<file path="config.mk">
export PLATFORM = asap7
export DESIGN_NAME = add4_share_arbiter_flat
export DESIGN_NICKNAME = d
export VERILOG_FILES = /design/src/rtl/add4_share_arbiter_if.sv /design/src/rtl/add4_share_arbiter.sv /design/src/flat_wrapper.sv
export SDC_FILE = /design/constraint.sdc
export NUM_CORES = 1
export LEC_CHECK = 0
export BUFFER_PORTS_ARGS = -buffer_cell BUFx2_ASAP7_75t_R
export CAP_MARGIN = 20
export CORE_AREA = 1 1 29.9 30.1
export CORNER = TC
export CTS_BUF_LIST = BUFx4_ASAP7_75t_R
export DETAILED_ROUTE_END_ITERATION = 8
export DIE_AREA = 0 0 30.9 31.1
export GPL_TIMING_DRIVEN = 0
export PLACE_DENSITY = 0.58
export SLEW_MARGIN = 25
export SYNTH_ARGS = -nofsm -noshare
export SYNTH_HDL_FRONTEND = slang
export SYNTH_SLANG_ARGS = --single-unit
</file>
<file path="constraint.sdc">
# times in ps, capacitances in fF
create_clock -name clk -period 290 [get_ports clk]
set_input_delay 14.5 -clock clk [delete_from_list [all_inputs] [get_ports clk]]
set_output_delay 14.5 -clock clk [all_outputs]
set_load 10 [all_outputs]
</file>
<file path="src/rtl/add4_share_arbiter_if.sv">
// Requester-side bundle for the shared 4-input adder: the request handshakes of
// the W unit (r0) and the T1 unit (r1), plus the tagged result bus they share.
interface add4_share_arbiter_if;
    logic         r0_valid;
    logic         r0_ready;
    logic         r0_mode64;
    logic [255:0] r0_ops;
    logic         r0_res_valid;
    logic         r1_valid;
    logic         r1_ready;
    logic         r1_mode64;
    logic [255:0] r1_ops;
    logic         r1_res_valid;
    logic [63:0]  res_data;

    modport master (
        output r0_valid, r0_mode64, r0_ops,
        output r1_valid, r1_mode64, r1_ops,
        input  r0_ready, r0_res_valid,
        input  r1_ready, r1_res_valid,
        input  res_data
    );

    modport slave (
        input  r0_valid, r0_mode64, r0_ops,
        input  r1_valid, r1_mode64, r1_ops,
        output r0_ready, r0_res_valid,
        output r1_ready, r1_res_valid,
        output res_data
    );
endinterface

</file>
<file path="src/rtl/add4_share_arbiter.sv">
// Round-robin arbiter sharing one pipelined 4-input adder between the W unit (r0)
// and the T1 unit (r1); the adder is drained before any change of word size.
module add4_share_arbiter #(
    parameter int ADD_LATENCY = 2
) (
    input  logic                clk,
    input  logic                rst,
    add4_share_arbiter_if.slave req,
    output logic                add_mode64,
    output logic [63:0]         add_a,
    output logic [63:0]         add_b,
    output logic [63:0]         add_c,
    output logic [63:0]         add_d,
    input  logic [63:0]         add_sum,
    output logic                busy
);
    localparam int TAG_DEPTH = 1 + ADD_LATENCY;

    typedef enum logic [0:0] {
        ST_RUN   = 1'b0,
        ST_DRAIN = 1'b1
    } state_t;

    state_t               state_r;
    state_t               state_next_s;
    logic                 cur_mode_r;
    logic                 last_id_r;
    logic                 blocked_id_r;
    logic                 blocked_id_next_s;
    logic [TAG_DEPTH-1:0] tag_valid_r;
    logic [TAG_DEPTH-1:0] tag_id_r;
    logic [TAG_DEPTH-1:0] tag_valid_next_s;
    logic [TAG_DEPTH-1:0] tag_id_next_s;
    logic                 busy_r;
    logic                 mis0_s;
    logic                 mis1_s;
    logic                 rr_pick_s;
    logic                 gnt0_s;
    logic                 gnt1_s;
    logic                 gnt_any_s;
    logic                 gnt_mode_s;
    logic [255:0]         gnt_ops_s;

    // Next-state and grant decision for the run/drain sequencer
    always_comb begin
        state_next_s      = state_r;
        blocked_id_next_s = blocked_id_r;
        gnt0_s            = 1'b0;
        gnt1_s            = 1'b0;
        // rr_pick_s is the id that wins a tie: whoever was not granted last
        rr_pick_s         = ~last_id_r;
        mis0_s            = req.r0_valid & (req.r0_mode64 != cur_mode_r);
        mis1_s            = req.r1_valid & (req.r1_mode64 != cur_mode_r);
        case (state_r)
            ST_RUN: begin
                if (busy_r && (mis0_s || mis1_s)) begin
                    state_next_s = ST_DRAIN;
                    if (mis0_s && mis1_s) begin
                        blocked_id_next_s = rr_pick_s;
                    end else begin
                        blocked_id_next_s = mis1_s;
                    end
                end else if (req.r0_valid && req.r1_valid) begin
                    // No mismatch is pending here, so every valid requester is eligible
                    gnt0_s = ~rr_pick_s;
                    gnt1_s = rr_pick_s;
                end else begin
                    gnt0_s = req.r0_valid;
                    gnt1_s = req.r1_valid;
                end
            end
            ST_DRAIN: begin
                if (busy_r) begin
                    state_next_s = ST_DRAIN;
                end else begin
                    state_next_s = ST_RUN;
                    if (req.r0_valid && req.r1_valid) begin
                        gnt0_s = ~blocked_id_r;
                        gnt1_s = blocked_id_r;
                    end else begin
                        gnt0_s = req.r0_valid;
                        gnt1_s = req.r1_valid;
                    end
                end
            end
            default: begin
                state_next_s = ST_RUN;
            end
        endcase
    end

    // Issue-stage operand steering and next tag-pipeline contents
    always_comb begin
        gnt_any_s = (gnt0_s | gnt1_s) & ~rst;
        if (gnt1_s) begin
            gnt_mode_s = req.r1_mode64;
            gnt_ops_s  = req.r1_ops;
        end else begin
            gnt_mode_s = req.r0_mode64;
            gnt_ops_s  = req.r0_ops;
        end
        tag_valid_next_s = {tag_valid_r[TAG_DEPTH-2:0], gnt_any_s};
        tag_id_next_s    = {tag_id_r[TAG_DEPTH-2:0], gnt1_s};
    end

    assign req.r0_ready     = gnt0_s & ~rst;
    assign req.r1_ready     = gnt1_s & ~rst;
    assign req.r0_res_valid = tag_valid_r[TAG_DEPTH-1] & ~tag_id_r[TAG_DEPTH-1];
    assign req.r1_res_valid = tag_valid_r[TAG_DEPTH-1] & tag_id_r[TAG_DEPTH-1];
    assign req.res_data     = add_sum;
    assign busy             = busy_r;

    // Sequencer state, round-robin pointer, issue registers and tag pipeline
    always_ff @(posedge clk) begin
        if (rst) begin
            state_r      <= ST_RUN;
            cur_mode_r   <= 1'b0;
            last_id_r    <= 1'b1;
            blocked_id_r <= 1'b0;
            tag_valid_r  <= {TAG_DEPTH{1'b0}};
            tag_id_r     <= {TAG_DEPTH{1'b0}};
            busy_r       <= 1'b0;
            add_mode64   <= 1'b0;
            add_a        <= 64'd0;
            add_b        <= 64'd0;
            add_c        <= 64'd0;
            add_d        <= 64'd0;
        end else begin
            state_r      <= state_next_s;
            blocked_id_r <= blocked_id_next_s;
            tag_valid_r  <= tag_valid_next_s;
            tag_id_r     <= tag_id_next_s;
            // busy mirrors the OR of the tag valids that are about to be held
            busy_r       <= |tag_valid_next_s;
            if (gnt_any_s) begin
                cur_mode_r <= gnt_mode_s;
                last_id_r  <= gnt1_s;
                add_mode64 <= gnt_mode_s;
                add_a      <= gnt_ops_s[255:192];
                add_b      <= gnt_ops_s[191:128];
                add_c      <= gnt_ops_s[127:64];
                add_d      <= gnt_ops_s[63:0];
            end else begin
                cur_mode_r <= cur_mode_r;
                last_id_r  <= last_id_r;
                add_mode64 <= add_mode64;
                add_a      <= add_a;
                add_b      <= add_b;
                add_c      <= add_c;
                add_d      <= add_d;
            end
        end
    end
endmodule

</file>
<file path="src/flat_wrapper.sv">
// flat-port wrapper written by rule: the top's interface ports become plain ports
module add4_share_arbiter_flat 
#(
    parameter int ADD_LATENCY = 2
)
  (clk, rst, add_mode64, add_a, add_b, add_c, add_d, add_sum, busy, req_r0_valid, req_r0_mode64, req_r0_ops, req_r1_valid, req_r1_mode64, req_r1_ops, req_r0_ready, req_r0_res_valid, req_r1_ready, req_r1_res_valid, req_res_data);
  add4_share_arbiter_if req_i ();
  input  logic clk;
  input  logic rst;
  output logic add_mode64;
  output logic [63:0] add_a;
  output logic [63:0] add_b;
  output logic [63:0] add_c;
  output logic [63:0] add_d;
  input  logic [63:0] add_sum;
  output logic busy;
  input wire logic [$bits(req_i.r0_valid)-1:0] req_r0_valid;
  input wire logic [$bits(req_i.r0_mode64)-1:0] req_r0_mode64;
  input wire logic [$bits(req_i.r0_ops)-1:0] req_r0_ops;
  input wire logic [$bits(req_i.r1_valid)-1:0] req_r1_valid;
  input wire logic [$bits(req_i.r1_mode64)-1:0] req_r1_mode64;
  input wire logic [$bits(req_i.r1_ops)-1:0] req_r1_ops;
  output wire logic [$bits(req_i.r0_ready)-1:0] req_r0_ready;
  output wire logic [$bits(req_i.r0_res_valid)-1:0] req_r0_res_valid;
  output wire logic [$bits(req_i.r1_ready)-1:0] req_r1_ready;
  output wire logic [$bits(req_i.r1_res_valid)-1:0] req_r1_res_valid;
  output wire logic [$bits(req_i.res_data)-1:0] req_res_data;
  assign req_i.r0_valid = req_r0_valid;
  assign req_i.r0_mode64 = req_r0_mode64;
  assign req_i.r0_ops = req_r0_ops;
  assign req_i.r1_valid = req_r1_valid;
  assign req_i.r1_mode64 = req_r1_mode64;
  assign req_i.r1_ops = req_r1_ops;
  assign req_r0_ready = req_i.r0_ready;
  assign req_r0_res_valid = req_i.r0_res_valid;
  assign req_r1_ready = req_i.r1_ready;
  assign req_r1_res_valid = req_i.r1_res_valid;
  assign req_res_data = req_i.res_data;
  add4_share_arbiter #(.ADD_LATENCY(ADD_LATENCY)) u_core (.clk(clk), .rst(rst), .req(req_i), .add_mode64(add_mode64), .add_a(add_a), .add_b(add_b), .add_c(add_c), .add_d(add_d), .add_sum(add_sum), .busy(busy));
endmodule
</file>
# After elaboration in Yosys (flattened, before gate mapping)
# Cells that the tools add are included.
dict set report totals {
  mem_bits_rw 0
  mem_bits_ro 0
  out_inout_bits 326
  ff_bits 267
  latch_bits 0
  word_cells 48
  mem_count 0
}
dict set report op_classes {
  div_mod_pow 0
  n_bitwise 13
  n_reduce_logical 6
  muxes 16
  shift 0
  magnitude_cmp 0
  n_addsub 0
  n_mul 0
  n_eq_ne 2
}
# op n
set op_table {}
lappend op_table {{256-bit two-way mux} 1}
lappend op_table {{1-bit two-way mux} 12}
lappend op_table {{1-bit AND} 7}
lappend op_table {{1-bit case mux with 2 select lines} 3}
lappend op_table {{1-bit inverter} 5}
lappend op_table {{1-bit logical AND} 3}
lappend op_table {{3-bit OR reduction} 1}
lappend op_table {{1-bit inequality test} 2}
lappend op_table {{2-bit AND reduction} 1}
lappend op_table {{1-bit logical OR} 1}
lappend op_table {{1-bit OR} 1}

# Logic depth before layout (Yosys ltp)
# Gate-level depths: netlist of run 1.
dict set report depth {
  word_depth 9
  ltp_mapped 10
  ltp_nobuf 6
}

# Worst setup path after synthesis of run 1
# No wires, ideal clock.
dict set report synth_path {
  path_type {register to register}
  from {register u_core.cur_mode_r}
  to {register u_core.cur_mode_r}
  stages_incl_launch_ff 11
  setup_ps 20.1
  arrival_ps 325.5
  period_less_slack_ps 345.6
  path_buffers 4
  required_ps 269.9
  setup_slack_ps -55.6
  path_cell_list {DFFHQNx1 INVx2 OR3x1 OA21x2 AO221x1 BUFx2 BUFx6f BUFx4f BUFx3 NAND2x1 OA211x2}
}
dict set report synth_via {
  elab_chain_cells 8
  word_cells_on_any_way 13
}
# item line_no
set synth_rtl {}
lappend synth_rtl {{start: declaration} add4_share_arbiter.sv:26} ;# logic cur_mode_r;
lappend synth_rtl {{start signal: assignment} add4_share_arbiter.sv:136} ;# cur_mode_r <= gnt_mode_s;
lappend synth_rtl {{start signal: assignment} add4_share_arbiter.sv:144} ;# cur_mode_r <= cur_mode_r;
lappend synth_rtl {{1-bit inequality test, on equally long branches} {add4_share_arbiter.sv:52, add4_share_arbiter.sv:53}}
lappend synth_rtl {{1-bit AND, on equally long branches} {add4_share_arbiter.sv:52, add4_share_arbiter.sv:53}}
lappend synth_rtl {{1-bit logical OR (*)} add4_share_arbiter.sv:56} ;# if (busy_r && (mis0_s || mis1_s)) begin
lappend synth_rtl {{1-bit logical AND (*)} add4_share_arbiter.sv:56}
lappend synth_rtl {{1-bit two-way mux} add4_share_arbiter.sv:56}
lappend synth_rtl {{1-bit case mux with 2 select lines} add4_share_arbiter.sv:54} ;# case (state_r)
lappend synth_rtl {{1-bit OR} add4_share_arbiter.sv:94} ;# gnt_any_s = (gnt0_s | gnt1_s) & ~rst;
lappend synth_rtl {{1-bit AND} add4_share_arbiter.sv:94}
# Every way passes the cells marked *; elsewhere a longest branch is shown, timed or not.
# A chain may end at the register's enable or synchronous reset.

# Worst setup path after layout of run 1
dict set report layout_path {
  from {register u_core.state_r}
  to {register u_core.add_a[1]}
}
dict set report layout_via {
  elab_chain_cells 4
  word_cells_on_any_way 6
}
# item line_no
set layout_rtl {}
lappend layout_rtl {{start: declaration} add4_share_arbiter.sv:24} ;# state_t state_r;
lappend layout_rtl {{start signal: assignment} add4_share_arbiter.sv:129} ;# state_r <= state_next_s;
lappend layout_rtl {{1-bit inverter} add4_share_arbiter.sv:54}
lappend layout_rtl {{1-bit case mux with 2 select lines} add4_share_arbiter.sv:54}
lappend layout_rtl {{1-bit OR} add4_share_arbiter.sv:94}
lappend layout_rtl {{1-bit AND} add4_share_arbiter.sv:94}
lappend layout_rtl {{end signal: assignment} add4_share_arbiter.sv:139} ;# add_a <= gnt_ops_s[255:192];
lappend layout_rtl {{end: declaration} add4_share_arbiter.sv:10} ;# output logic [63:0] add_a,
# Several ways; a longest one is shown, not always the timed one.

==> results.ini, run 1 <==
[status]
status=complete, but fails checks
violations=hold timing, setup timing

[global_route]
grt_pass1_vias=22700
grt_usage=0.114
grt_overflow_total=0
grt_pass1_wl_mm=13.3
grt_max_degree=15

[yosys]
synth-seq-cells=267
synthTopCellsByArea=DFFHQNx1 37%, OA211x2 14%, AND2x2 11%, NAND2x1 11%, AO21x1 11%
syn_nets=2384
synth_top_area_share=0.374
yosysWarningCount=1
async_flop_share=0
ys.flop_type=DFFHQNx1
synth_area_per_cell_um2=0.116
ys_types=26
syn_inst=1802
synth_seq_area_share=0.374
synth_top_cell_by_area=DFFHQNx1
synth.cell_area_um2=208

[clocking]
cts_buffers=53
clockBufferDepth=3
clockRootBuffer=BUFx4
cts_tree=built
path_clk_slew_ps=18
htreeDepth=2
clk_latency_ps=105
clock_sinks=267

[setup_path]
reg2regPathDepth=11
timing.rr.start=u_core.state_r
r2r_slack_ps=-77
setup.worst_path.end_class=flop
critPathLaunchType=flop
crit_arrival_ps=462
startpoint=u_core.state_r
r2r-end=u_core.add_a[1]
worstPathRequired_ps=385
crit_path_max_fanout=5
criticalPathCategory=reg -> reg

[timing]
fmax_mhz=2720
drv_slew=0
tightest_slew_ps=116
setup_viol=261
max_slew_margin=0.638
rsz0062_at_grt=true
period_share=1.27
clock_skew_ps=10.0
period_needed_ps=367
whs_ps=-6.88
hold_viol_final=185
setup_ws_ps=-77.2

[final_layout]
multiInputGateArea_um2=115
fin_cells=4382
fillers=3689
final_cell_area_um2=415
seqCellArea_um2=77.9
layout.nets=4671
drive_gt1_frac=0.743
antenna_cells=0
area_growth_pct=99.3

[place]
port_buffers=842
hpwl_mm=6.95
gp_congestion=0.621
place_inst=2912
placed_area_um2=282

[floorplan]
dieArea_um2=961
coreArea_um2=833
placementRows=107
die_y_um=31.1
num_io_pins=908
fp.dieW_um=30.9
initial_utilization=0.250

[route]
ant_nets=0
vias=27800
dr.pass1.iters=4
drcViolationCount=0
viasPerCell=6.35
wirelength_mm=10.8
drtIter0Drc=497
routedWlPerCell_um=2.48

[min_path]
holdCritPathClass=in -> reg
hold_path_end=u_core.add_b[44]
hold_start=req_r0_ops[172]
hold_depth=5

[power_and_ir_drop]
powerDensity_nw_per_um2=10100
max-vdd-ir-drop_uv=2870
p_leak_nw=394

[flow_run]
maxCapViolCount=0

cells in the mapped netlist (2+ instances only):
cell / count
DFFHQNx1: 267
AND2x2: 264
INVx1: 264
NAND2x1: 259
OA211x2: 258
AO21x1: 257
BUFx2: 150
BUFx3: 28
BUFx6f: 24
NOR2x1: 7
BUFx4f: 3
OA21x2: 3
AND3x1: 2
AND4x1: 2
BUFx12f: 2
OR3x1: 2
how the worst max path moves through the flow:
stage / endpoint / slack, ps
detailed placement: u_core.add_b[22] / -112
finish: u_core.add_a[1] / -77
CTS: req_r1_ready / -80
floorplan: u_core.add_d[25] / -43
global route: u_core.add_a[1] / -84
global placement: u_core.add_b[22] / -112
power by group:
part | switching (mW) | total (mW) | internal (mW)
sequential | 0.0806 | 1.32 | 1.24
clock | 0.443 | 0.884 | 0.441
combinational | 1.03 | 2.01 | 0.981
kinds of logic after synthesis:
| logic type | after synthesis | share of synthesized area |
|---|---|---|
| XOR/XNOR | 2 | 0.00154 |
| AO/OA/AOI/OAI | 522 | 0.257 |
| AND/OR/NAND/NOR | 539 | 0.227 |
| buffers and inverters | 472 | 0.141 |
| flip-flops | 267 | 0.374 |
sequential cells by signal, indices dropped and copies added, names as in the netlist:
register             cells
u_core.tag_valid_r       3
u_core.add_b            64
u_core.busy              1
u_core.last_id_r         1
u_core.state_r           1
u_core.cur_mode_r        1
u_core.add_d            64
u_core.add_c            64
u_core.tag_id_r          3
u_core.blocked_id_r      1
u_core.add_a            64
cell type report:
type / instances / share of cell area
Sequential cell: 267 / 0.188
Multi-Input combinational cell: 1063 / 0.276
Clock inverter: 9 / 0.00141
Inverter: 265 / 0.0280
Clock buffer: 71 / 0.0175
Timing Repair Buffer: 2237 / 0.411
Buffer: 202 / 0.0593
Tap cell: 268 / 0.0188
through the flow:
stage	total power [mW]	setup TNS, ps	utilization	hold WS [ps]	worst slack [ps]
2_1_floorplan	2.44	-10582	-	39.4	-42.6
6_report	4.21	-17053	0.498	-6.88	-77.2
4_1_cts	4.01	-17293	0.434	-49.2	-80.3
5_1_grt	4.32	-19220	0.498	-17.0	-84.4
3_5_place_dp	2.81	-17565	0.339	46.0	-112
3_3_place_gp	2.81	-17154	0.339	45.6	-112
routing by layer:
layer,track usage,vias to the layer above,wire (um)
M7,0,-,0
M6,0,0,0
M5,0.0523,4,764
M4,0.0673,734,1700
M3,0.203,2794,4880
M2,0.241,14000,3510
M1,-,10300,-
layout by cell type (no fill, tap or decap), types with 2 or more instances in the layout:
| master | count |
|---|---|
| INVx2 | 7 |
| OA21x2 | 3 |
| OR3x1 | 2 |
| AND2x2 | 38 |
| BUFx4f | 11 |
| BUFx12f | 80 |
| AND2x4 | 226 |
| BUFx4 | 71 |
| AO21x1 | 257 |
| NOR2x1 | 7 |
| BUFx2 | 2310 |
| INVx1 | 263 |
| DFFHQNx1 | 267 |
| BUFx6f | 22 |
| BUFx3 | 16 |
| INVx3 | 3 |
| AND4x1 | 2 |
| NAND2x1 | 255 |
| NAND2x2 | 4 |
| AND3x1 | 2 |
| OA211x2 | 258 |
what timing repair did:
item / in CTS / in global routing
hold buffers: 611 / 731
gates resized for setup: 382 / 32
endpoints found under the setup margin: 263 / 261
hold endpoints to repair: 265 / 257
setup buffers: 26 / 5
cloned: 28 / 0
pin swaps: 118 / 15
worst max-delay path: stages (launching register included):
cell and delay (ps):
DFFHQNx1 57, INVx1 15, OR3x1 31, OA211x2 44, BUFx3 23, OR3x2 43, BUFx6f 28, BUFx4f 24
BUFx12f 17, BUFx12f 18, AND2x2 20, OA211x2 31
No activity file was read; power rests on OpenSTA's default activity.
==> run 2, diff against run 1 <==
==> constraint.sdc (replaced) <==
# times in ps, capacitances in fF
create_clock -name clk -period 290 [get_ports clk]
set_input_delay 43.5 -clock clk [delete_from_list [all_inputs] [get_ports clk]]
set_output_delay 43.5 -clock clk [all_outputs]
set_load 10 [all_outputs]
==> run 2 against run 1 <==
The run ends with setup timing unresolved. Sequential share of layout area is 0.98 points higher. Via count fell by 8.1%. Die area unchanged. Final cell count fell by 7.4%.
==> results.ini, run 2 (synthesis results as in run 1) <==
[status]
status=complete, but fails checks
violations=setup timing

[timing]
clock_skew_ps=6.13  ; -3.87 ps
rsz0062_at_grt=true
max_slew_margin=0.702  ; +0.0643
period_needed_ps=376  ; +9.11 ps
hold_viol_final=0  ; -100%
fmax_mhz=2660  ; -2.4%
whs_ps=10.7  ; +17.6 ps
setup_viol=261  ; unchanged
setup_ws_ps=-86.3  ; -9.11 ps
drv_slew=0  ; unchanged
period_share=1.30  ; +0.0314
tightest_slew_ps=95.3  ; -20.6 ps

[min_path]
holdCritPathClass=in -> reg
hold_depth=4  ; -1
hold_start=req_r0_ops[114]
hold_path_end=u_core.add_c[50]

[place]
gp_congestion=0.616  ; -0.85%
pre_cts_slack_ps=-81.3  ; +30.2 ps
port_buffers=842  ; unchanged
hpwl_mm=6.91  ; -0.57%
placed_area_um2=282  ; -0.13%

[setup_path]
r2r-end=u_core.add_a[23]
critPathLaunchType=flop
slowest_stage=DFFHQNx2
critPathBufInv=3  ; -3
path_delay_family=simple AND/OR/NAND/NOR gates
reg2regPathDepth=12  ; +1
r2r_slack_ps=-86  ; -9 ps
worstPathRequired_ps=247  ; -139 ps
timing.rr.start=u_core.cur_mode_r
criticalPathCategory=reg -> out
crit_path_max_fanout=3  ; -2
setup.worst_path.end_class=output port
worstPathCellList=INVx4, OR3x1, OA211x2, NOR3x2, BUFx6f, AND2x4, BUFx12f
startpoint=u_core.cur_mode_r
crit_arrival_ps=333  ; -130 ps
max_stage_delay_ps=65  ; +8 ps

[final_layout]
multiInputGateArea_um2=117  ; +2.2%
final_common_cell=BUFx2
utilization=0.474  ; -0.0247
antenna_cells=0  ; unchanged
final_cell_mix=1972 x BUFx2, 266 x DFFHQNx1, 264 x INVx1
fillers=3927  ; +6.5%
area_growth_pct=89.4
drive_gt1_frac=0.725  ; -0.0180
seqCellArea_um2=77.9  ; about the same
layout.nets=4341  ; -7.1%
final_cell_area_um2=394  ; -5.0%

[route]
wl_m2_mm=3.29  ; -6.1%
routedWlPerCell_um=2.46  ; -0.50%
wirelength_mm=10.0  ; -7.8%
viasPerCell=6.30  ; -0.79%
vias=25600  ; -8.1%
dr.pass1.iters=4  ; unchanged
drcViolationCount=0  ; unchanged
dr_wl_m3_mm=4.61  ; -5.5%
ant_nets=0  ; unchanged
drtIter0Drc=478  ; -3.8%
wl_m4_mm=1.36  ; -20%

[power_and_ir_drop]
switching_power_mw=1.52  ; -2.0%
comb_power_share=0.466  ; -0.011
seqPwrFrac=0.318  ; +0.005
p_leak_nw=376  ; -4.4%
intPower_mw=2.63  ; -1.0%
p_clk_frac=0.216  ; +0.006
powerDensity_nw_per_um2=10500  ; +3.8%
max-vdd-ir-drop_uv=2750  ; -4.2%
p_sw_frac=0.366  ; -0.00226

[global_route]
top_usage_layer=M2
grt_pass1_vias=23000  ; +1.4%
grtUsagem4=0.0619  ; -0.00540
m2_usage=0.227  ; -0.0138
grt_usage=0.114  ; -0.000305
grt_max_degree=14  ; -1
grt_overflow_total=0  ; unchanged
grt_pass1_wl_mm=13.4  ; +0.25%
grtUsagem3=0.221  ; +0.0180

[floorplan]
initial_utilization=0.250  ; unchanged
coreArea_um2=833  ; unchanged
fp.dieW_um=30.9  ; unchanged
num_io_pins=908  ; unchanged
dieArea_um2=961  ; unchanged
placementRows=107  ; unchanged
die_y_um=31.1  ; unchanged

[clocking]
clockRootBuffer=BUFx4
cts_tree=built
clockBufferDepth=3  ; unchanged
path_clk_slew_ps=18  ; about the same
cts_buffers=51  ; -3.8%
clock_sinks=267  ; unchanged
clk_latency_ps=103  ; -2 ps
htreeDepth=2  ; unchanged

[flow_run]
maxCapViolCount=0  ; unchanged

## run 2: cell type report
type                            count  share of cell area
Inverter                          265              0.0295
Buffer                            201              0.0583
Clock buffer                       73              0.0189
Clock inverter                     12             0.00181
Sequential cell                   267               0.197
Multi-Input combinational cell   1063               0.297
Tap cell                          268              0.0198
Timing Repair Buffer             1910               0.377
## run 2: layer usage
| layer | vias to the layer above | part of all wire |
|---|---|---|
| M5 | 2 | 0.073 |
| M3 | 2285 | 0.46 |
| M1 | 9674 | - |
| M6 | 0 | 0.00010 |
| M2 | 12900 | 0.33 |
| M4 | 686 | 0.14 |
| M7 | - | 0 |
## run 2: worst max-delay path by stage
stage | endpoint | slack [ps] | cells after the start
4_1_cts | req_r1_ready | -111 | 8
5_1_grt | req_r1_ready | -108 | 7
3_3_place_gp | req_r1_ready | -82 | 9
6_report | req_r1_ready | -86 | 7
2_1_floorplan | u_core.add_a[10] | -39 | 8
3_5_place_dp | req_r1_ready | -81 | 9
## run 2: stage by stage
step | total power, mW | instances | setup TNS, ps
global route | 4.27 | 4059 | -20904
global placement | 2.80 | 2912 | -18193
finish | 4.15 | 4059 | -17875
floorplan | 2.44 | 1802 | -9688
CTS | 4.05 | 3674 | -19302
detailed placement | 2.80 | 2912 | -18192
## run 2: repair_timing
action,in CTS,in global routing
setup endpoints to repair,264,266
endpoints found under the hold margin,264,191
setup buffers,32,13
gates resized for setup,406,52
cloned,32,1
hold buffers,614,389
pin swaps,138,21
## run 2: tightest hold or removal path, stage by stage
cell and delay (ps):
BUFx2 16, BUFx2 19, AND2x4 18, OA211x2 29
## run 2: power groups by stage
| stage | combinational, mW | sequential, mW | clock, mW |
|---|---|---|---|
| final | 1.94 | 1.32 | 0.897 |
| after global routing | 1.99 | 1.32 | 0.949 |
| after CTS | 1.83 | 1.32 | 0.902 |
| after detailed placement | 1.45 | 1.36 | 0 |
| after global placement | 1.45 | 1.36 | 0 |
| after floorplan | 1.09 | 1.35 | 0 |
==> run 3, diff against run 2 <==
--- a/config.mk
+++ b/config.mk
@@ -14,6 +14,7 @@
 export DIE_AREA = 0 0 30.9 31.1
 export GPL_TIMING_DRIVEN = 0
 export PLACE_DENSITY = 0.58
+export REMOVE_ABC_BUFFERS = 1
 export SLEW_MARGIN = 25
 export SYNTH_ARGS = -nofsm -noshare
 export SYNTH_HDL_FRONTEND = slang
==> run 3 against run 2 <==
The flow still finishes with violations (setup timing). Maximum frequency shrank 10%. Flip-flop and latch count unchanged. Routed wire length is 14% higher. Global-route usage rose by 0.81 points. Sequential power barely moved. Core utilization increased by 1.1 points. Critical endpoint is now u_core.add_d[19].
==> results.ini, run 3 (synthesis results as in run 1) <==
[route]
dr.pass1.iters=4  ; unchanged
wl_m2_mm=3.34  ; +1.6%
wl_m4_mm=2.11  ; +55%
wirelength_mm=11.4  ; +14%
drtIter0Drc=427  ; -11%
routedWlPerCell_um=2.84  ; +15%
ant_nets=0  ; unchanged
vias=26200  ; +2.4%
dr_wl_m3_mm=4.66  ; +1.2%
viasPerCell=6.53  ; +3.7%
drcViolationCount=0  ; unchanged

[clocking]
cts_tree=built
path_clk_slew_ps=18  ; about the same
cts_buffers=52  ; +2.0%
htreeDepth=2  ; unchanged
clock_sinks=267  ; unchanged
clk_latency_ps=103  ; about the same
clockBufferDepth=3  ; unchanged
clockRootBuffer=BUFx4

[power_and_ir_drop]
power.total_mw=4.23  ; +1.9%
p_leak_nw=407  ; +8.1%
max-vdd-ir-drop_uv=2970  ; +8.2%
intPower_mw=2.74  ; +4.1%
powerDensity_nw_per_um2=10500  ; -0.45%
comb_power_share=0.478  ; +0.012
switching_power_mw=1.49  ; -1.9%
p_sw_frac=0.352  ; -0.0137
seqPwrFrac=0.312  ; -0.006
p_clk_frac=0.210  ; -0.006

[setup_path]
criticalPathCategory=reg -> reg
worstPathRequired_ps=377  ; +130 ps
crit_path_max_fanout=7  ; +4
setup.worst_path.end_class=flop
critPathLaunchType=flop
crit_arrival_ps=506  ; +173 ps

[status]
status=complete, but fails checks
violations=setup timing

[final_layout]
fillers=3345  ; -15%
area_growth_pct=93.9
antenna_cells=0  ; unchanged
final_common_cell=BUFx2
layout.nets=4295  ; -1.1%
drive_gt1_frac=0.721  ; -0.00402
fin_cells=4008  ; -1.3%
final_cell_mix=1780 x BUFx2, 267 x DFFHQNx1, 263 x INVx1

[floorplan]
die_y_um=31.1  ; unchanged
fp.dieW_um=30.9  ; unchanged
initial_utilization=0.250  ; unchanged
placementRows=107  ; unchanged
coreArea_um2=833  ; unchanged
dieArea_um2=961  ; unchanged
num_io_pins=908  ; unchanged

[timing]
drv_slew=0  ; unchanged
clock_skew_ps=8.71  ; +2.58 ps
setup_viol=263  ; +0.77%
max_slew_margin=0.696  ; -0.00638
fmax_mhz=2390  ; -10%
setup_ws_ps=-129  ; -42.6 ps
period_needed_ps=419  ; +42.6 ps
rsz0062_at_grt=true
hold_viol_final=0  ; unchanged
period_share=1.44  ; +0.147
tightest_slew_ps=97.3  ; +2.04 ps

[place]
port_buffers=779  ; -7.5%
hpwl_mm=6.81  ; -1.5%
place_inst=2708  ; -7.0%
gp_congestion=0.596  ; -3.2%

[global_route]
grt_overflow_total=0  ; unchanged
grt_max_degree=59  ; +45
grt_usage=0.122  ; +0.00808
grt_pass1_wl_mm=14.0  ; +4.5%
grt_pass1_vias=21900  ; -4.8%

[flow_run]
maxCapViolCount=0  ; unchanged

[min_path]
holdCritPathClass=in -> reg

run 3: cell types whose count changed in the layout (fill, tap and decap cells not counted), moves of 2 or more:
cell / change
BUFx6f: +25
BUFx16f: +16
AND2x2: +139
BUFx10: +4
BUFx24: +2
BUFx2: -192
BUFx4f: +7
BUFx8: +2
BUFx12f: +70
AND2x4: -139
BUFx4: +2
BUFx3: +16
run 3: worst max-delay path: stages (launching register included):
cell,delay [ps]
DFFHQNx1,60
INVx2,13
OR3x1,34
OA211x2,45
NOR3x2,19
BUFx3,23
BUFx6f,16
BUFx6f,17
BUFx12f,16
BUFx12f,15
BUFx12f,16
BUFx12f,16
BUFx12f,17
BUFx12f,19
BUFx12f,19
AO21x1,22
OA211x2,27
run 3: power groups by stage:
stage,Combinational [mW],Clock [mW],Sequential (mW)
after floorplan,1.40,0,1.32
after global placement,1.52,0,1.28
after detailed placement,1.34,0,1.35
after CTS,1.78,0.889,1.32
after global routing,2.07,0.935,1.33
final,2.02,0.887,1.32
run 3: worst paths after layout:
| kind | from | slack [ps] | to | cells past startpoint |
|---|---|---|---|---|
| max | u_core.cur_mode_r | -129 | u_core.add_d[19] | 16 |
| min | req_r1_ops[203] | 10 | u_core.add_a[11] | 4 |
| max reg2reg | u_core.cur_mode_r | -129 | u_core.add_d[19] | 16 |
| min reg2reg | u_core.tag_id_r[1] | 48 | u_core.tag_id_r[2] | 1 |
run 3: timing repair:
| item | 4_1_cts | 5_1_grt |
|---|---|---|
| gates resized for setup | 395 | 228 |
| endpoints found under the hold margin | 263 | 199 |
| endpoints found under the setup margin | 260 | 264 |
| gates cloned | 62 | 24 |
| setup buffers | 93 | 66 |
| pin swaps | 127 | 117 |
| hold buffers | 590 | 415 |
run 3: metrics by stage:
stage	setup WS, ps	area [um^2]	TNS, ps	util	hold WS, ps
after detailed placement	-247	271	-32811	0.325	49.1
after global routing	-145	404	-26174	0.485	-0.0320
after CTS	-130	359	-21018	0.431	-18.9
after floorplan	-1740	191	-452838	-	39.0
final	-129	404	-24163	0.485	9.81
after global placement	-2234	255	-565452	0.306	49.0
run 3: routing by layer:
metal | part of all wire | global-route usage | up-vias
M1 | - | - | 9577
M2 | 0.29 | 0.222 | 13200
M3 | 0.41 | 0.197 | 2500
M4 | 0.19 | 0.104 | 728
M5 | 0.066 | 0.0495 | 136
M6 | 0.044 | 0.0621 | 22
M7 | 0.00018 | 0 | -
run 3: layout make-up:
class	count	area, um^2	area share
well taps	268	7.81	0.0194
clock buffers	72	7.35	0.0182
clock inverters	9	0.525	0.00130
inverters	265	11.6	0.0289
multi-input cells	1063	109	0.270
flip-flops and latches	267	77.9	0.193
repair buffers	2064	190	0.469
